===== config.mk =====
export PLATFORM = asap7
export DESIGN_NAME = core_run_ctrl
export DESIGN_NICKNAME = d
export VERILOG_FILES = /design/src/rtl/core_run_ctrl.sv
export SDC_FILE = /design/constraint.sdc
export NUM_CORES = 1
export LEC_CHECK = 0
export BUFFER_PORTS_ARGS = -buffer_cell BUFx2_ASAP7_75t_R
export CORE_MARGIN = 1.5
export CORE_UTILIZATION = 31
export CORNER = TC
export DETAILED_ROUTE_END_ITERATION = 12
export PLACE_DENSITY = 0.55
export SETUP_SLACK_MARGIN = 40.0
export SLEW_MARGIN = 10
export SYNTH_ARGS = -nofsm -noshare
export SYNTH_HDL_FRONTEND = slang
export SYNTH_SLANG_ARGS = --single-unit
export TNS_END_PERCENT = 30

===== constraint.sdc =====
# times in ps, capacitances in fF
create_clock -name clk -period 510 [get_ports clk]
set_input_delay 25.5 -clock clk [delete_from_list [all_inputs] [get_ports clk]]
set_output_delay 25.5 -clock clk [all_outputs]
set_load 2 [all_outputs]

===== src/rtl/core_run_ctrl.sv =====
// core_run_ctrl: host-side sequencer for the core req/done run handshake.
// Preloads data memory, resets and starts the core, times it, reads results back.
module core_run_ctrl #(
    parameter int DATA_W  = 8,
    parameter int ADDR_W  = 8,
    parameter int CNT_W   = 16,
    parameter int TIMEOUT = 4096,
    parameter int RST_CYC = 2
) (
    input  logic              clk,
    input  logic              reset,
    input  logic              start,
    input  logic [ADDR_W-1:0] preload_len,
    input  logic [ADDR_W-1:0] rd_base,
    input  logic [ADDR_W-1:0] rd_len,
    input  logic              ld_valid,
    input  logic [DATA_W-1:0] ld_data,
    output logic              ld_ready,
    output logic              mem_sel,
    output logic              mem_wr_en,
    output logic [ADDR_W-1:0] mem_addr,
    output logic [DATA_W-1:0] mem_wr_data,
    input  logic [DATA_W-1:0] mem_rd_data,
    output logic              core_reset,
    output logic              core_req,
    input  logic              core_done,
    output logic              rb_valid,
    output logic [DATA_W-1:0] rb_data,
    input  logic              rb_ready,
    output logic              busy,
    output logic [CNT_W-1:0]  run_cycles,
    output logic              timed_out,
    output logic              finished
);

    typedef enum logic [2:0] {
        IDLE,
        LOAD,
        CORE_RST,
        REQ,
        RUN,
        READBACK,
        FIN
    } state_t;

    localparam logic [ADDR_W-1:0] ONE      = ADDR_W'(1);
    localparam logic [ADDR_W-1:0] RST_LAST = ADDR_W'(RST_CYC - 1);
    localparam logic [CNT_W-1:0]  TO_LAST  = CNT_W'(TIMEOUT - 1);

    state_t            state;
    state_t            nxt;
    logic [ADDR_W-1:0] idx;
    logic [ADDR_W-1:0] pl_len;
    logic [ADDR_W-1:0] rb_base;
    logic [ADDR_W-1:0] rb_len;

    // Next-state decode; done takes priority over the timeout check.
    always_comb begin
        nxt = state;
        unique case (state)
            IDLE: begin
                if (start)
                    nxt = (preload_len != '0) ? LOAD : CORE_RST;
            end
            LOAD: begin
                if (ld_valid && idx == pl_len - ONE)
                    nxt = CORE_RST;
            end
            CORE_RST: begin
                if (idx == RST_LAST)
                    nxt = REQ;
            end
            REQ: nxt = RUN;
            RUN: begin
                if (core_done)
                    nxt = (rb_len != '0) ? READBACK : FIN;
                else if (run_cycles == TO_LAST)
                    nxt = FIN;
            end
            READBACK: begin
                if (rb_ready && idx == rb_len - ONE)
                    nxt = FIN;
            end
            FIN: nxt = IDLE;
            default: nxt = IDLE;
        endcase
    end

    // State register with per-state control flags registered from next state.
    always_ff @(posedge clk or posedge reset) begin
        if (reset) begin
            state      <= IDLE;
            busy       <= 1'b0;
            ld_ready   <= 1'b0;
            mem_sel    <= 1'b0;
            core_reset <= 1'b0;
            core_req   <= 1'b0;
            rb_valid   <= 1'b0;
            finished   <= 1'b0;
        end else begin
            state      <= nxt;
            busy       <= (nxt != IDLE);
            ld_ready   <= (nxt == LOAD);
            mem_sel    <= (nxt == LOAD) || (nxt == READBACK);
            core_reset <= (nxt == CORE_RST);
            core_req   <= (nxt == REQ);
            rb_valid   <= (nxt == READBACK);
            finished   <= (nxt == FIN);
        end
    end

    // Shared index: load address, reset-hold count, readback offset.
    always_ff @(posedge clk or posedge reset) begin
        if (reset) begin
            idx <= '0;
        end else if (nxt != state) begin
            idx <= '0;
        end else if ((state == LOAD && ld_valid) ||
                     (state == CORE_RST) ||
                     (state == READBACK && rb_ready)) begin
            idx <= idx + ONE;
        end
    end

    // Latched run parameters and run statistics.
    always_ff @(posedge clk or posedge reset) begin
        if (reset) begin
            pl_len     <= '0;
            rb_base    <= '0;
            rb_len     <= '0;
            run_cycles <= '0;
            timed_out  <= 1'b0;
        end else begin
            if (state == IDLE && start) begin
                pl_len     <= preload_len;
                rb_base    <= rd_base;
                rb_len     <= rd_len;
                run_cycles <= '0;
                timed_out  <= 1'b0;
            end
            if (state == RUN) begin
                run_cycles <= run_cycles + CNT_W'(1);
                if (!core_done && run_cycles == TO_LAST)
                    timed_out <= 1'b1;
            end
        end
    end

    // Memory port is driven only in LOAD and READBACK; zero otherwise.
    assign mem_wr_en   = ld_ready & ld_valid;
    assign mem_wr_data = ld_ready ? ld_data : '0;
    assign mem_addr    = ld_ready ? idx :
                         rb_valid ? (rb_base + idx) : '0;
    assign rb_data     = rb_valid ? mem_rd_data : '0;

endmodule

===== asap7_excerpts/config.mk =====
# From asap7/config.mk (excerpt)
# The design's config.mk overrides what is set with ?=.
export DONT_USE_CELLS          = *x1p*_ASAP7* *xp*_ASAP7*
export DONT_USE_CELLS          += SDF* ICG*
export IO_PLACER_H             ?= M4
export IO_PLACER_V             ?= M5
export MIN_ROUTING_LAYER       ?= M2
export MIN_CLK_ROUTING_LAYER   ?= M4
export MAX_ROUTING_LAYER       ?= M7

===== asap7_excerpts/tech.lef =====
# From asap7/lef/asap7_tech_1x_201209.lef (excerpt)
LAYER M2
  TYPE ROUTING ;
  DIRECTION HORIZONTAL ;
  WIDTH 0.018 ;
  PITCH 0.045 0.036 ;
END M2
LAYER M3
  TYPE ROUTING ;
  DIRECTION VERTICAL ;
  PITCH 0.036 ;
  WIDTH 0.018 ;
END M3
LAYER M4
  TYPE ROUTING ;
  DIRECTION HORIZONTAL ;
  PITCH 0.048 ;
  WIDTH 0.024 ;
END M4
LAYER M5
  TYPE ROUTING ;
  DIRECTION VERTICAL ;
  PITCH 0.048 ;
  WIDTH 0.024 ;
END M5
LAYER M6
  TYPE ROUTING ;
  DIRECTION HORIZONTAL ;
  PITCH 0.064 ;
  WIDTH 0.032 ;
END M6
LAYER M7
  TYPE ROUTING ;
  DIRECTION VERTICAL ;
  PITCH 0.064 ;
  WIDTH 0.032 ;
  TYPE ROUTING ;
  DIRECTION VERTICAL ;
END M7
# From asap7/lef/asap7sc7p5t_28_R_1x_220121a.lef (excerpt)
SITE asap7sc7p5t
  CLASS CORE ;
  SIZE 0.054 BY 0.270 ;
END asap7sc7p5t

===== asap7_excerpts/setRC.tcl =====
# From asap7/setRC.tcl (excerpt)
# kohm/um and fF/um, for estimates until the routed wires are extracted.
set_layer_rc -layer M2 -resistance 4.62311E-02 -capacitance 1.84542E-01
set_layer_rc -layer M3 -resistance 3.63251E-02 -capacitance 1.53955E-01
set_layer_rc -layer M4 -resistance 2.03083E-02 -capacitance 1.89434E-01
set_layer_rc -layer M5 -resistance 1.93005E-02 -capacitance 1.71593E-01
set_layer_rc -layer M6 -resistance 1.18619E-02 -capacitance 1.76146E-01
set_layer_rc -layer M7 -resistance 1.25311E-02 -capacitance 1.47030E-01
set_wire_rc -signal -resistance 3.23151E-02 -capacitance 1.73323E-01
set_wire_rc -clock -resistance 5.13971E-02 -capacitance 1.44549E-01

===== asap7_excerpts/cells.lib =====
/* Parts of the Liberty data used for synthesis and timing (excerpt, values as in the source). It
   holds, for a selection of cell families, the type with the most instances after synthesis of the
   first run. It also covers part of the worst setup path after layout of the first run. Delay
   tables are given for some arcs of that path. Where several tables fit an arc's edges, the slowest
   sets its delay; tables that set no delay on this path are left out. Units and nominal conditions,
   the same in each file, are given once. Other cells, attributes and tables are omitted. */
/* asap7/lib/NLDM/asap7sc7p5t_INVBUF_RVT_TT_nldm_220122.lib.gz */
library (asap7sc7p5t_INVBUF_RVT_TT_nldm_211120) {
  delay_model : table_lookup;
  capacitive_load_unit (1,ff);
  leakage_power_unit : "1pW";
  time_unit : "1ps";
  voltage_unit : "1V";
  input_threshold_pct_fall : 50;
  input_threshold_pct_rise : 50;
  nom_temperature : 25;
  nom_voltage : 0.7;
  output_threshold_pct_fall : 50;
  output_threshold_pct_rise : 50;
  slew_lower_threshold_pct_fall : 10;
  slew_lower_threshold_pct_rise : 10;
  slew_upper_threshold_pct_fall : 90;
  slew_upper_threshold_pct_rise : 90;
  operating_conditions (PVT_0P7V_25C) {
    process : 1;
    temperature : 25;
    voltage : 0.7;
  }
  lu_table_template (delay_template_7x7_x1) {
    variable_1 : input_net_transition;
    variable_2 : total_output_net_capacitance;
  }
  cell (BUFx3_ASAP7_75t_R) {
    area : 0.08748;
    pin (Y) {
      direction : output;
      function : "A";
      max_capacitance : 92.16;
      timing () {
        related_pin : "A";
        timing_sense : positive_unate;
        timing_type : combinational;
        cell_fall (delay_template_7x7_x1) {
          index_1 ("5, 10, 20, 40, 80, 160, 320");
          index_2 ("1.44, 2.88, 5.76, 11.52, 23.04, 46.08, 92.16");
          values ( \
            "16.6395, 18.8667, 22.6254, 29.2754, 41.9648, 67.0208, 116.975", \
            "18.3329, 20.5664, 24.3236, 30.9962, 43.6936, 68.7655, 118.733", \
            "22.0225, 24.2364, 27.9728, 34.4761, 47.1618, 72.2073, 122.171", \
            "28.2286, 30.5576, 34.4179, 41.1153, 53.6814, 78.6843, 128.637", \
            "36.802, 39.3076, 43.3931, 50.3196, 63.009, 88.0221, 137.98", \
            "48.5232, 51.374, 55.7983, 62.9923, 75.8811, 100.929, 150.946", \
            "64.3952, 67.6884, 72.6856, 80.5673, 93.6845, 118.575, 168.232" \
          );
        }
      }
    }
    pin (A) {
      direction : input;
      capacitance : 0.62959;
    }
  }
  cell (INVx1_ASAP7_75t_R) {
    area : 0.04374;
    leakage_power () {
      value : 51.1588;
    }
    pin (Y) {
      direction : output;
      function : "!A";
      max_capacitance : 46.08;
    }
    pin (A) {
      direction : input;
      capacitance : 0.619928;
    }
  }
  cell (INVx2_ASAP7_75t_R) {
    area : 0.05832;
    pin (Y) {
      direction : output;
      function : "!A";
      max_capacitance : 92.16;
      timing () {
        related_pin : "A";
        timing_sense : negative_unate;
        timing_type : combinational;
        cell_rise (delay_template_7x7_x1) {
          index_1 ("5, 10, 20, 40, 80, 160, 320");
          index_2 ("1.44, 2.88, 5.76, 11.52, 23.04, 46.08, 92.16");
          values ( \
            "6.49347, 9.41474, 15.2047, 26.5584, 49.3146, 94.8683, 185.85", \
            "8.27935, 11.1874, 16.9408, 28.3718, 51.0889, 96.5722, 187.521", \
            "11.0707, 14.8192, 20.7805, 32.1129, 54.7735, 100.292, 191.147", \
            "14.8689, 20.0835, 27.8112, 39.6002, 62.1793, 107.58, 198.812", \
            "20.0249, 27.2426, 38.1003, 53.869, 77.4781, 122.866, 213.88", \
            "27.0267, 36.9854, 52.263, 74.0819, 105.708, 153.744, 243.782", \
            "36.7686, 50.5268, 71.2707, 101.886, 145.512, 209.626, 305.512" \
          );
        }
      }
    }
    pin (A) {
      direction : input;
      capacitance : 1.19281;
    }
  }
}
/* asap7/lib/NLDM/asap7sc7p5t_OA_RVT_TT_nldm_211120.lib.gz */
library (asap7sc7p5t_OA_RVT_TT_nldm_211120) {
  cell (OA21x2_ASAP7_75t_R) {
    area : 0.10206;
    leakage_power () {
      value : 177.822;
    }
    pin (Y) {
      direction : output;
      function : "(A1 * B) + (A2 * B)";
      max_capacitance : 92.16;
    }
    pin (A1) {
      direction : input;
      capacitance : 0.554684;
    }
    pin (A2) {
      direction : input;
      capacitance : 0.584891;
    }
    pin (B) {
      direction : input;
      capacitance : 0.572654;
    }
  }
}
/* asap7/lib/NLDM/asap7sc7p5t_SEQ_RVT_TT_nldm_220123.lib */
library (asap7sc7p5t_SEQ_RVT_TT_nldm_220123) {
  cell (DFFASRHQNx1_ASAP7_75t_R) {
    area : 0.37908;
    leakage_power () {
      value : 288.555;
    }
    pin (QN) {
      direction : output;
      function : "IQN";
      max_capacitance : 46.08;
    }
    pin (CLK) {
      direction : input;
      capacitance : 0.462899;
    }
    pin (D) {
      direction : input;
      capacitance : 0.561679;
    }
    pin (RESETN) {
      direction : input;
      capacitance : 0.73979;
    }
    pin (SETN) {
      direction : input;
      capacitance : 1.07945;
    }
    ff (IQN,IQNN) {
      clear : "!SETN";
      clocked_on : "CLK";
      next_state : "!D";
      preset : "!RESETN";
    }
  }
}
/* asap7/lib/NLDM/asap7sc7p5t_SIMPLE_RVT_TT_nldm_211120.lib.gz */
library (asap7sc7p5t_SIMPLE_RVT_TT_nldm_211120) {
  lu_table_template (delay_template_7x7_x1) {
    variable_1 : input_net_transition;
    variable_2 : total_output_net_capacitance;
  }
  cell (FAx1_ASAP7_75t_R) {
    area : 0.20412;
    pin (CON) {
      direction : output;
      function : "(!A * !B) + (!A * !CI) + (!B * !CI)";
      max_capacitance : 46.08;
      timing () {
        related_pin : "CI";
        timing_sense : negative_unate;
        timing_type : combinational;
        when : "(A * !B)";
        cell_fall (delay_template_7x7_x1) {
          index_1 ("5, 10, 20, 40, 80, 160, 320");
          index_2 ("0.72, 1.44, 2.88, 5.76, 11.52, 23.04, 46.08");
          values ( \
            "14.1164, 18.3907, 26.7797, 43.4338, 76.6163, 142.876, 275.386", \
            "15.781, 20.0678, 28.4641, 45.1133, 78.242, 144.532, 277.067", \
            "18.8853, 23.1991, 31.6901, 48.2413, 81.5051, 147.708, 280.161", \
            "24.4416, 29.6789, 38.1638, 54.9147, 88.1026, 154.165, 286.558", \
            "31.9266, 38.7484, 50.0536, 68.5818, 101.608, 168.002, 300.428", \
            "41.321, 50.6733, 65.5858, 90.7151, 128.481, 194.464, 326.891", \
            "53.2781, 65.7191, 86.0098, 119.375, 171.071, 249.173, 382.006" \
          );
        }
      }
    }
    pin (SN) {
      direction : output;
      function : "(A * B * !CI) + (A * !B * CI) + (!A * B * CI) + (!A * !B * !CI)";
      max_capacitance : 46.08;
    }
    pin (A) {
      direction : input;
      capacitance : 1.82696;
    }
    pin (B) {
      direction : input;
      capacitance : 1.99671;
    }
    pin (CI) {
      direction : input;
      capacitance : 1.49446;
    }
  }
}

---- Word-level counts from Yosys, hierarchy flattened ----
Index checks and enable logic that the tools add are counted.
cells by class
  add/sub/neg operators ................... 5
  eq/ne operators ......................... 15
  muxes and demuxes ....................... 20
  bitwise operators ....................... 1
  reductions and logical operators ........ 16
operators with widths
  kind                                              number
  two-way mux 8 bit                                 6
  two-way mux 16 bit                                2
  two-way mux 3 bit                                 6
  case mux 3 bit (6 select lines)                   1
  adder 16 x 1 -> 16 bit, second input constant     1
  == test 16 x 12 -> 1 bit, second input constant   1
  == test 8 bit                                     2
  nonzero test 8 bit                                2
  subtractor 8 x 1 -> 8 bit, second input constant  2
  == test 3 x 2 -> 1 bit, second input constant     4
  == test 3 bit, second input constant              4
  adder 8 x 1 -> 8 bit, second input constant       1
  adder 8 bit                                       1
  == test 8 x 1 -> 1 bit, second input constant     1
  == test 3 x 1 -> 1 bit, second input constant     2
  logical AND 1 bit                                 6
  two-way mux 2 bit                                 2
  nonzero test 2 bit                                2
  zero test 3 bit                                   1
  logical OR 1 bit                                  3
  two-way mux 1 bit                                 3
  != test 3 bit                                     1
  nonzero test 3 bit                                1
  bitwise AND 1 bit                                 1
  zero test 1 bit                                   1
storage, ports and cells
  register bits ........................... 59
  logic and storage cells ................. 71

---- Depth between registers and ports, before layout ----
Gate-level depths: netlist of the first run.
  word-level depth ........................ 7
  mapped depth ............................ 17
  mapped depth without buffers ............ 15

---- Worst setup path before layout of the first run ----
No wires, ideal clock.
  path type ............................... register to output
  start ................................... register idx[0]
  end ..................................... output port mem_addr[7]
  data arrival time ....................... 420.1 ps
  slack ................................... 64.4 ps
  stages on the path, launching flop included .. 18
  path buffers ............................ 2
  cell sequence ........................... DFFASRHQNx1 > BUFx2 > OR2x2 > BUFx2 > MAJx2 > MAJx2 > INVx1 > FAx1 > INVx1 > FAx1 > INVx1 > FAx1 > FAx1 > XNOR2x2 > AND3x1 > INVx1 > OA21x2 > OAI22x1
between the ends
  longest elaborated chain between the ends .. 3
ends and longest elaborated chain
  element                   line  text
  start: declaration        52    logic [ADDR_W-1:0] idx;
  start signal: assignment  121   idx <= idx + ONE;
  adder 8 bit               153   rb_valid ? (rb_base + idx) : '0;
  two-way mux 8 bit         153
  two-way mux 8 bit         152   assign mem_addr = ld_ready ? idx :
  end: declaration          21    output logic [ADDR_W-1:0] mem_addr,
Every way passes these cells.

---- Worst setup path after layout of the first run ----
  start ................................... register rb_base[0]
  end ..................................... output port mem_addr[7]
between the ends
  longest elaborated chain between the ends .. 3
ends and longest elaborated chain
  element                   line  text
  start: declaration        54    logic [ADDR_W-1:0] rb_base;
  start signal: assignment  136   rb_base <= rd_base;
  adder 8 bit               153
  two-way mux 8 bit         153
  two-way mux 8 bit         152
Every way passes these cells.

---- The excerpt's cells in the synthesized netlist of the first run ----
instances and area
  library cell      number  area of all instances (um^2)
  DFFASRHQNx1       59      22.366
  INVx1             55      2.406
  OA21x2            39      3.980
  BUFx3             6       0.525
  FAx1              5       1.021
  INVx2             2       0.117
  other types (33)  270     29.510
  total             436     59.924

---- Worst setup path after layout of the first run, arc by arc ----
Extracted parasitics: loads include the wires, and delays are computed at the effective capacitance, not at the whole load.
launch
  path type ............................... register to output
  clock arrival at the launching flip-flop .. 61.3 ps
arcs
  library cell  arc        edge in and out  wire delay to the input (ps)  input slew (ps)  fanout  output load (fF)  arc delay (ps)  arrival at the output (ps)
  DFFASRHQNx1   CLK to QN  rise to fall     0.0                           19.1             2       1.32              61.9            123.1
  OR2x2         B to Y     fall to fall     0.1                           26.4             2       1.69              29.8            153.0
  MAJx2         C to Y     fall to fall     0.1                           12.3             1       1.13              28.6            181.7
  MAJx2         C to Y     fall to fall     0.1                           11.9             1       1.27              28.8            210.7
  INVx2         A to Y     fall to rise     0.1                           12.1             1       1.52              9.0             219.8
  FAx1          CI to CON  rise to fall     0.1                           9.9              1       0.73              15.8            235.7
  INVx1         A to Y     fall to rise     0.0                           27.8             1       1.58              18.0            253.7
  FAx1          CI to CON  rise to fall     0.1                           21.1             1       0.66              18.8            272.6
  INVx1         A to Y     fall to rise     0.0                           28.8             1       1.79              19.2            291.8
  FAx1          CI to CON  rise to fall     0.2                           23.1             1       1.56              24.9            316.9
  FAx1          CI to CON  fall to rise     0.1                           34.1             1       0.98              29.8            346.8
  XNOR2x2       B to Y     rise to fall     0.1                           42.9             2       1.29              42.2            389.0
  AND3x1        C to Y     fall to fall     0.1                           11.6             1       0.64              17.3            406.4
  INVx1         A to Y     fall to rise     0.0                           10.1             1       0.63              8.4             414.8
  OA21x2        B to Y     rise to rise     0.0                           8.9              1       1.10              21.8            436.6
  OAI22x1       B1 to Y    rise to fall     0.1                           12.5             1       0.71              11.3            448.1
  BUFx3         A to Y     fall to fall     0.1                           29.4             1       2.33              26.2            474.4
end of the path
  data arrival time ....................... 474.6 ps
  data required time ...................... 484.5 ps
  slack ................................... 9.9 ps

==> impl.org, run 1 <==
** Outcome
- The run finished with clean final reports.

** Global route
- Wire length of the first global-routing pass :: 2170 um
- Across every metal layer, demand over resource in global routing totals 0.0591.
- The via count of the first global-routing pass is 4275.
- Entering global routing, the biggest net connects 60 pins.
- Sum of overflow across all layers after global routing :: 0

** Worst setup path
- Setup CP Type :: reg -> out
- The worst setup path is launched from a flip-flop.
- STA puts the critical path data arrival time at 475 ps.
- CP Data Required Time :: 485 ps
- In this run the critical register-to-register path is launched from rb_len[0].
- In this run the worst path has a maximum fanout of 2.
- R2R cell count :: 8
- The setup check on the worst reg-to-reg path leaves a slack of 104 ps.
- Reg-to-Reg End :: idx[6]
- STA classifies the critical path endpoint as a primary output.

** CTS
- The clock passes through at most 2 buffers.
- Clock sink total :: 59
- Total number of H-tree levels :: 3
- CTS tree :: done
- Clk Tree Root Cell :: BUFx4_ASAP7_75t_R
- Number of buffers inserted during clock tree synthesis :: 9
- Clock transition at the register clock pins on the worst setup and hold paths after CTS :: 19 ps
- Insertion delay of the later-clocked pin in the worst-skew pair :: 62 ps

** STA
- The number of endpoints with negative hold slack in the final report is 0.
- Maximum operating frequency :: 2.00 GHz
- The number of max-slew violations in the final report was 0.
- Clock skew on the completed layout was measured at 3.49 ps.
- Final-report setup violation count :: 0
- Actual transition at the worst max-transition pin :: 197 ps
- RSZ-0062 raised after global routing :: yes
- Ratio of final minimum period to clock period :: 0.981
- In the final timing run, aggregate negative setup slack is 0 ps.
- Counting I/O delays and the setup requirement, the final critical path takes 500 ps.
- Worst slew margin relative to its limit :: 0.384
- Worst hold slack :: 3.58 ps

** Floorplanning
- After floorplanning, the core was sized to cover 191 sq um.
- The initialized floorplan defines 51 standard-cell rows.
- In this run the horizontal extent of the chip is 16.9 um.
- Floorplan die area :: 286 sq um
- Ports placed on the boundary :: 95
- From bottom edge to top edge, the die measures 16.9 um.
- For this configuration, the core starts out at a cell density of 0.314.

** Yosys
- Synthesis warning total :: 1
- Post-synthesis area per instance :: 0.137 sq um
- Of the synthesized area, sequential elements account for 0.373.
- Share of synthesized registers carrying an async set or reset :: 1.00
- Top cell type by total area after synthesis :: DFFASRHQNx1_ASAP7_75t_R
- Cell area after synthesis :: 59.9 sq um
- Largest cells by area after synthesis :: DFFASRHQNx1_ASAP7_75t_R, OA21x2_ASAP7_75t_R, XNOR2x2_ASAP7_75t_R, AND2x2_ASAP7_75t_R, INVx1_ASAP7_75t_R
- Synthesis inferred 59 register bits.
- For this run, the leading register cell type out of synthesis is DFFASRHQNx1_ASAP7_75t_R.
- Of the post-synthesis cell area, the dominant cell type holds 0.373.
- Library cells used by synthesis :: 39
- Cells after synthesis :: 436

** Drt
- After detailed routing, the average wire length per cell comes to 1.93 um.
- Routed M3 length :: 642 um
- Routed via count :: 4626
- Vias per cell :: 6.40
- Final antenna-violating net count :: 0
- For this run, design rule violations remaining after detail routing come to 0.
- The detailed router put a total of 603 um of wire on M2.
- Wires add up to 1400 um.
- For this run, the detailed router's first-pass iteration total came to 3.
- The detailed router finished its first iteration with 111 violations.
- After detailed routing, the M4 layer carries 115 um of wire.

** Power and ir drop
- Of the total power, combinational logic draws 0.554.
- Power density over the cells :: 10500 nW/um^2
- Maximum ir drop on the vdd rail :: 2320 uV
- Cell internal power dissipation :: 0.482 mW
- Summed over all cells, the static leakage comes to 58.6 nW.
- Proportion of total power due to net switching :: 0.390
- Relative contribution of the clock network to total power :: 0.150
- In this run the power spent charging and discharging nets is 0.308 mW.
- Sequential share of power :: 0.296

** Worst hold path
- Hold Path Origin :: rd_len[6]
- Counting instances, the worst hold path has a depth of 3.
- Worst min-delay path endpoint :: rb_len[6]
- The path class of the tightest hold or removal check is in -> reg.

** Final layout
- Compared with the post-synthesis result, the final layout area differs by 26.1%.
- Layout net count :: 668
- Share of post-route cells with drive strength above 1 :: 0.465
- # diodes :: 0
- Leading cell type in the layout, fill and taps excluded :: BUFx2_ASAP7_75t_R
- Leaving out fill and tap cells, the most frequent cells in the layout are BUFx2_ASAP7_75t_R, DFFASRHQNx1_ASAP7_75t_R, TIEHIx1_ASAP7_75t_R, INVx1_ASAP7_75t_R, OA21x2_ASAP7_75t_R.

** Placed design
- After legalization and detailed placement, the total HPWL measured 1070 um.
- Routability-driven placement finished with a final weighted congestion of 0.555.
- The count of buffers added on input and output ports is 94.

** Run
- Max-Cap Viols :: 0
[critical path, stage by stage, from the launching register on]
cell,delay (ps)
DFFASRHQNx1_ASAP7_75t_R,62
OR2x2_ASAP7_75t_R,30
MAJx2_ASAP7_75t_R,29
MAJx2_ASAP7_75t_R,29
INVx2_ASAP7_75t_R,9
FAx1_ASAP7_75t_R,16
INVx1_ASAP7_75t_R,18
FAx1_ASAP7_75t_R,19
INVx1_ASAP7_75t_R,19
FAx1_ASAP7_75t_R,25
FAx1_ASAP7_75t_R,30
XNOR2x2_ASAP7_75t_R,42
AND3x1_ASAP7_75t_R,17
INVx1_ASAP7_75t_R,8
OA21x2_ASAP7_75t_R,22
OAI22x1_ASAP7_75t_R,11
BUFx3_ASAP7_75t_R,26
[flip-flops by register name, indices dropped and copies added, names as in the netlist]
signal,cells
state,3
rb_valid,1
finished,1
ld_ready,1
core_req,1
run_cycles,16
mem_sel,1
rb_base,8
core_reset,1
idx,8
timed_out,1
pl_len,8
busy,1
rb_len,8
[timing repair]
item                                   in CTS  in global routing
endpoints found under the hold margin      21                  8
hold buffers                               27                  8
pin swaps                                   4                  3
setup endpoints to repair                   2                  2
setup buffers                               2                  0
resized for setup                           2                  1
cloned                                      0                  0
[area by class of cell]
type                       count  area, sq um
inverter                      57         2.55
tap                          102         2.97
timing repair buffer         139         10.3
tie                           59         2.58
clock buffer                  15         2.00
fill                         946          116
sequential                    59         22.4
multi-input combinational    292         32.8
[worst max path at each step]
stage	to	start	cells past startpoint	slack, ps
2_1_floorplan	mem_addr[7]	idx[0]	17	64
3_3_place_gp	mem_addr[7]	rb_base[0]	16	68
3_5_place_dp	mem_addr[7]	rb_base[0]	16	64
4_1_cts	mem_addr[7]	rb_base[0]	16	1
5_1_grt	mem_addr[7]	idx[0]	16	-9
6_report	mem_addr[7]	rb_base[0]	16	10
[Yosys cell counts (all sizes together) (4+ instances only)]
cell       count
NAND3          4
FA             5
OA21          39
AND5           7
AO31           4
AO32           4
OR5            4
AND2          33
OR2           18
AO21          19
BUF           27
INV           57
OAI21         14
AND3          17
AND4          12
OR3           16
OR4            8
NOR2           9
NAND2         24
XOR2           6
OAI22          5
XNOR2         24
DFFASRHQN     59
[routing by layer]
layer,vias up,part of all wire,track usage
M5,0,0.024,0.0160
M1,1761,-,-
M3,224,0.46,0.111
M7,-,0,0
M6,0,0,0
M2,2601,0.43,0.141
M4,40,0.082,0.0219
[per-stage QoR]
step                      area [sq um]  power (mW)  setup WS [ps]  utilization  instances
after floorplan                   62.5       0.607           64.4            -        494
after global placement            70.8       0.664           68.5        0.370        671
after detailed placement          70.8       0.668           64.2        0.370        671
after CTS                         75.0       0.794           1.00        0.392        715
after global routing              75.6       0.822          -8.87        0.395        723
final                             75.6       0.790           9.88        0.395        723
[power groups by stage]
stage,Sequential (mW),Clock [mW],Combinational (mW)
after floorplan,0.211,0,0.396
after CTS,0.234,0.121,0.438
final,0.234,0.119,0.438
after detailed placement,0.238,0,0.431
after global routing,0.238,0.126,0.458
after global placement,0.237,0,0.427
[logic make-up after synthesis]
group,count (synthesis),share of synthesized area
and+or+nand+nor,155,0.248
buffers and inverters,84,0.0788
other,1,0.000730
adders and majority gates,7,0.0214
AOI/OAI and AO/OA,100,0.197
xor gates and xnor gates,30,0.0808
DFF,59,0.373
Power figures use the tool's default switching activity.
==> inputs of run 2 (changes only) <==
- GPL_ROUTABILITY_DRIVEN: unset -> 1
- clock period: 510 -> 505 ps (I/O delays scaled with it)
==> run 2 against run 1 <==
Flip-flop and latch count is the same. Wire length shrank 1.1%. Via count shrank 1.1%. Register-to-register slack lost 7 ps. Count of clock-buffer cells in the layout is the same. Setup slack lost 7.4 ps. Total power shrank 0.96%. Global-route usage shrank 0.11 points. Sequential power is essentially flat. First-iteration DRC count grew 20%. Critical endpoint unchanged. Final area shrank 0.35%. Highest routed layer unchanged. Sequential share of layout area grew 0.10 points.
==> impl.org, run 2 (same netlist as run 1, synthesis figures left out) <==
** CTS
- Insertion delay of the later-clocked pin in the worst-skew pair :: 62 ps
- Clock transition at the register clock pins on the worst setup and hold paths after CTS :: 19 ps
- In this run the clock root is driven by a BUFx4_ASAP7_75t_R.
- The clock tree synthesis step divided the H-tree into 3 levels.
- TritonCTS built the clock tree.
- Number of buffers inserted during clock tree synthesis :: 9
- Clock sink total :: 59
- Maximum count of clock buffers along a single path :: 2

** Final layout
- At the end of the flow, the number of nets in the layout was 668.
- Leading cell type in the layout, fill and taps excluded :: BUFx2_ASAP7_75t_R
- Area taken by flip-flops and latches :: 22.4 sq um
- The number of antenna diodes in the final layout is 0.
- Area growth from synthesis to final layout :: 25.7%
- Flip-flop count of the largest register, all copies and words added :: 16
- In the final layout, the share of cells above drive strength 1 is 0.466.
- In the layout the commonest cells are BUFx2_ASAP7_75t_R, DFFASRHQNx1_ASAP7_75t_R, TIEHIx1_ASAP7_75t_R, INVx1_ASAP7_75t_R, OA21x2_ASAP7_75t_R.
- Counting the fill cells in the layout gives 971.
- Post-Layout Inst Area :: 75.3 sq um
- Summing all multi-input logic gate instances after layout gives 32.8 sq um.
- Register ranked first by flip-flop count :: run_cycles
- Final non-filler cell total :: 724

** Floorplanning
- The die is 16.9 um tall.
- The initial utilization of the core area, before any placement, comes to 0.314.
- Ports placed on the boundary :: 95
- The die is 16.9 um wide.
- The floorplan has 51 rows.
- The die covers 286 sq um.
- After floorplanning, the core was sized to cover 191 sq um.

** STA
- Final hold violation count :: 0
- Subtracting the final worst setup slack from the clock period gives 503 ps.
- Setup violations remaining at the end of the flow were counted as 0.
- Timing would allow up to 1.99 GHz.
- Worst hold slack :: 3.42 ps
- For the pin with the worst max-slew slack, the measured transition is 188 ps.
- Headroom to the max-slew limit came out at 0.412.
- Post-route clock skew :: 3.49 ps
- RSZ-0062 raised after global routing :: yes
- Slew Limit Fails :: 0
- Ratio of final minimum period to clock period :: 0.995

** Worst setup path
- In this run the critical register-to-register path is launched from idx[3].
- Crit path launch type :: flip-flop
- STA classifies the critical path endpoint as a primary output.
- Worst-path maximum fanout :: 2
- Data arrival, critical path :: 477 ps
- The critical path starts at rb_base[0].
- Setup CP Type :: reg -> out
- CP Data Required Time :: 480 ps
- Worst reg-to-reg setup slack :: 97 ps

** Drt
- After detailed routing, the number of vias per cell comes to 6.32.
- DRC violation count after routing :: 0
- Pre-Repair DR Iteration Count :: 2
- Dividing the detail-routed wire length by the instance count gives 1.91 um.
- Final wirelength :: 1380 um
- The count of nets left with antenna violations once routing finished came out at 0.
- The first routing iteration left 133 violations.
- Across all layers, the routed design uses 4575 vias.

** Run
- Max-Cap Viols :: 0

** Worst hold path
- Hold/Removal Path Class :: in -> reg
- Hold Path Origin :: rd_len[4]

** Placed design
- Detailed Place HPWL :: 1070 um
- RePlAce Congestion :: 0.554
- Port-buffer cells :: 94
- Placed standard-cell area :: 70.8 sq um
- The number of placed instances, taps included, is 671.

** Global route
- Number of global-route vias before repair :: 4160
- The first global-routing pass estimated 2110 um of wire.
- In the global route stage, overall resource usage came out at 0.0580.
- Largest net degree at the start of global routing :: 60
- Global routing finished with a remaining overflow of 0.

** Power and ir drop
- Leakage power :: 58.1 nW
- Power density over the cells :: 10400 nW/um^2
- Across the VDD grid, the largest voltage drop is 2370 uV.

** Outcome
- Outcome :: completed
run 2: report_power, final:
group          internal, mW  total [mW]  switching (mW)
clock network        0.0580       0.105          0.0473
registers             0.174       0.236          0.0618
logic                 0.240       0.441           0.202
run 2: final cells by class:
type | count | share of cell area
Clock buffer | 15 | 0.0221
Clock inverter | 1 | 0.000968
Inverter | 57 | 0.0339
Multi-Input combinational cell | 292 | 0.435
Sequential cell | 59 | 0.297
Tap cell | 102 | 0.0395
Tie cell | 59 | 0.0343
Timing Repair Buffer | 139 | 0.137
run 2: path summary, 6_finish.rpt:
| check | to | cells past startpoint |
|---|---|---|
| worst min register to register | run_cycles[15] | 1 |
| worst max register to register | idx[6] | 9 |
| worst min-delay path | rb_len[4] | 3 |
| max in group asynchronous | pl_len[1] | 3 |
| min in group asynchronous | rb_len[2] | 3 |
| worst max-delay path | mem_addr[7] | 16 |
run 2: repair_timing:
item	4_1_cts	5_1_grt
pin swaps	4	4
setup buffers	2	0
endpoints found under the hold margin	22	9
setup endpoints to repair	2	2
resized for setup	3	0
hold buffers	26	9
run 2: worst max-delay path, cell delays in order (launching register included):
cell and delay [ps]:
DFFASRHQNx1_ASAP7_75t_R 62, OR2x2_ASAP7_75t_R 30, MAJx2_ASAP7_75t_R 29, MAJx2_ASAP7_75t_R 29
INVx2_ASAP7_75t_R 9, FAx1_ASAP7_75t_R 16, INVx1_ASAP7_75t_R 18, FAx1_ASAP7_75t_R 19
INVx1_ASAP7_75t_R 18, FAx1_ASAP7_75t_R 26, FAx1_ASAP7_75t_R 31, XNOR2x2_ASAP7_75t_R 42
AND3x1_ASAP7_75t_R 17, INVx1_ASAP7_75t_R 8, OA21x2_ASAP7_75t_R 22, OAI22x1_ASAP7_75t_R 11
BUFx3_ASAP7_75t_R 26
run 2: metal layers:
layer  global-route usage  up-vias  wire (um)
M1                      -     1762          -
M2                  0.139     2514        586
M3                  0.107      260        621
M4                 0.0202       39        130
M5                 0.0185        0         43
M6                      0        0          0
M7                      0        -          0
run 2: metrics by stage:
stage / utilization / setup TNS [ps] / total power [mW] / worst slack, ps
final: 0.394 / 0 / 0.783 / 2.50
after global routing: 0.394 / -19.2 / 0.815 / -19.2
after CTS: 0.391 / -6.25 / 0.787 / -6.25
after detailed placement: 0.370 / 0 / 0.674 / 56.5
after global placement: 0.370 / 0 / 0.671 / 63.9
after floorplan: - / 0 / 0.613 / 59.6
==> inputs of run 3 (changes only) <==
- GPL_ROUTABILITY_DRIVEN: 1 -> 0
- clock period: 505 -> 490 ps (I/O delays scaled with it)
==> run 3 against run 2 <==
Global-route usage is 0.19 points higher. Clock power up 9.5%. Sequential share of layout area down 0.21 points. Setup slack worse by 22 ps. Wire length is 1.6% higher. First-iteration DRC count is 33% lower. The flow now finishes with violations (setup timing). Worst hold slack lost 0.23 ps. Cell count rose by 0.83%. Flip-flop and latch count stayed put. Sequential power is 3% higher.
==> impl.org, run 3 (same netlist as run 1, synthesis figures left out) <==
** Floorplanning
- Ports placed on the boundary :: 95
- Die outline width :: 16.9 um
- Initial cell density of the core :: 0.314
- Core Rows :: 51
- Floorplan die area :: 286 sq um
- After floorplanning, the core was sized to cover 191 sq um.
- Die Y-Extent :: 16.9 um

** Drt
- After detailed routing, the average wire length per cell comes to 1.92 um.
- Routed via count :: 4607
- Final wirelength :: 1400 um
- Pre-Repair DR Iteration Count :: 3
- Final antenna-violating net count :: 0
- DRC violation count after routing :: 0
- DRT iter0 DRCs :: 89
- Vias per cell :: 6.31

** STA
- Setup slack on the critical path of the routed design comes to -19.6 ps.
- The number of endpoints with negative hold slack in the final report came to 0.
- For the finished layout, the period the worst path requires is 510 ps.
- RSZ-0062 raised after global routing :: yes
- Dividing the final minimum period by the clock period gives 1.04.
- Static timing analysis puts the maximum clock frequency at 1.96 GHz.
- The number of max-slew violations in the final report is 0.
- Setup violations remaining at the end of the flow were counted as 1.
- Post-route clock skew :: 4.27 ps
- At the pin with the least slew margin, the transition time is 130 ps.
- Summed over all failing endpoints, the final setup total negative slack is -19.6 ps.
- Worst slew margin relative to its limit :: 0.592

** Worst setup path
- Across all register-to-register paths, the minimum setup slack is 83 ps.
- The worst register-to-register path has a depth of 8.
- Reg-to-Reg End :: idx[6]
- Worst-path maximum fanout :: 3
- For the worst setup path, the data required time is 466 ps.
- The worst setup path is launched from a flip-flop.
- In this run the critical register-to-register path is launched from rb_len[0].
- Data arrives at the worst endpoint at 485 ps.
- By startpoint and endpoint, the worst setup path is classified as reg -> out.
- Element type at the critical path end :: primary output

** Placed design
- At the placement stage, the worst setup path has a slack of 44.4 ps.
- Summed over all nets, the half-perimeter wirelength after detailed placement is 1100 um.
- Placed standard-cell area :: 70.9 sq um
- Port-buffer cells :: 94
- Cell Count Post-Placement :: 672

** Power and ir drop
- The analysis attributes to net switching a power of 0.322 mW.
- The share of total power dissipated in the clock network is 0.141.
- Sequential share of power :: 0.297
- Leakage power :: 58.7 nW
- Proportion of power drawn by combinational gates :: 0.562
- Maximum ir drop on the vdd rail :: 2430 uV
- Power density over the cells :: 10800 nW/um^2
- Of the total power, the share spent switching nets is 0.395.
- The internal power of the cells totals 0.493 mW.

** CTS
- Number of buffers inserted during clock tree synthesis :: 9
- The later pin in the worst-skew pair is clocked with a latency of 63 ps.
- TritonCTS built the clock tree.
- Clock sink total :: 59
- Total number of H-tree levels :: 3
- Maximum count of clock buffers along a single path :: 2
- CTS placed an instance of BUFx4_ASAP7_75t_R at the clock tree root.
- After clock tree synthesis, the clock-pin slew on the worst setup and hold paths is 19 ps.

** Global route
- Number of global-route vias before repair :: 4354
- Sum of overflow across all layers after global routing :: 0
- The first global-routing pass estimated 2180 um of wire.
- Tot GR Track Use :: 0.0599
- Largest net degree at the start of global routing :: 40

** Final layout
- 0 antenna diodes ended up in the layout.
- Leaving out fill and tap cells, the most frequent cell in the layout is BUFx2_ASAP7_75t_R.
- After routing the design area is 75.8 sq um.
- Share of post-route cells with drive strength above 1 :: 0.471
- Leaving out fill and tap cells, the most frequent cells in the layout are BUFx2_ASAP7_75t_R, DFFASRHQNx1_ASAP7_75t_R, TIEHIx1_ASAP7_75t_R, INVx1_ASAP7_75t_R, OA21x2_ASAP7_75t_R.
- More flip-flops sit in one register than any other, and that register is run_cycles.
- Flip-flop count of the largest register, all copies and words added :: 16
- Layout net count :: 674
- From synthesis to final layout, the design area changed by 26.5%.
- Final non-filler cell total :: 730

** Run
- Max-Cap Viols :: 0

** Outcome
- Violated checks :: setup timing
- The flow ran to the end, but the final reports show violations.

** Worst hold path
- The path class of the tightest hold or removal check is in -> async.
[run 3: critical path: stages, from the launching register on]
cell	delay [ps]
DFFASRHQNx1_ASAP7_75t_R	66
OR2x2_ASAP7_75t_R	31
MAJx2_ASAP7_75t_R	29
MAJx2_ASAP7_75t_R	29
INVx2_ASAP7_75t_R	9
FAx1_ASAP7_75t_R	16
INVx1_ASAP7_75t_R	18
FAx1_ASAP7_75t_R	19
INVx1_ASAP7_75t_R	20
FAx1_ASAP7_75t_R	25
FAx1_ASAP7_75t_R	31
XNOR2x2_ASAP7_75t_R	43
AND3x1_ASAP7_75t_R	17
INVx1_ASAP7_75t_R	9
OA21x2_ASAP7_75t_R	22
OAI22x1_ASAP7_75t_R	11
BUFx3_ASAP7_75t_R	26
[run 3: worst max-delay path by stage]
stage	startpoint	end	slack [ps]	depth (start not counted)
after CTS	rb_base[0]	mem_addr[7]	-25	16
after global placement	rb_base[0]	mem_addr[7]	49	16
after floorplan	idx[0]	mem_addr[7]	45	17
after global routing	rb_base[0]	mem_addr[7]	-42	16
after detailed placement	rb_base[0]	mem_addr[7]	44	16
final	rb_base[0]	mem_addr[7]	-20	16
[run 3: final cells by class]
| cell class | instances | area, sq um |
|---|---|---|
| Multi-Input combinational cell | 292 | 32.8 |
| Fill cell | 977 | 115 |
| Inverter | 57 | 2.55 |
| Clock buffer | 16 | 1.82 |
| Timing Repair Buffer | 145 | 10.7 |
| Tie cell | 59 | 2.58 |
| Sequential cell | 59 | 22.4 |
| Tap cell | 102 | 2.97 |
[run 3: through the flow]
stage,power [mW],utilization,hold slack (ps)
floorplan,0.632,-,30.4
global placement,0.694,0.371,50.3
detailed placement,0.698,0.371,51.0
CTS,0.821,0.395,0.511
global route,0.850,0.397,2.13
finish,0.816,0.397,3.19
[run 3: per-layer routing]
layer / vias up / GRT usage / routed length, um / share of wire
M7: - / 0 / 0 / 0
M6: 0 / 0 / 0 / 0
M5: 0 / 0.0197 / 42 / 0.030
M4: 39 / 0.0246 / 127 / 0.091
M3: 240 / 0.116 / 647 / 0.46
M2: 2555 / 0.133 / 587 / 0.42
M1: 1773 / - / - / -
[run 3: power by group through the flow]
stage / sequential [mW] / clock (mW) / combinational, mW
global placement: 0.245 / 0 / 0.448
detailed placement: 0.245 / 0 / 0.452
finish: 0.242 / 0.115 / 0.459
global route: 0.246 / 0.124 / 0.480
CTS: 0.242 / 0.118 / 0.461
floorplan: 0.220 / 0 / 0.412
[run 3: timing repair]
item,in CTS,in global routing
endpoints found under the setup margin,2,2
resized for setup,3,0
setup buffers,1,0
pin swaps,4,1
hold buffers,37,4
hold endpoints to repair,51,4
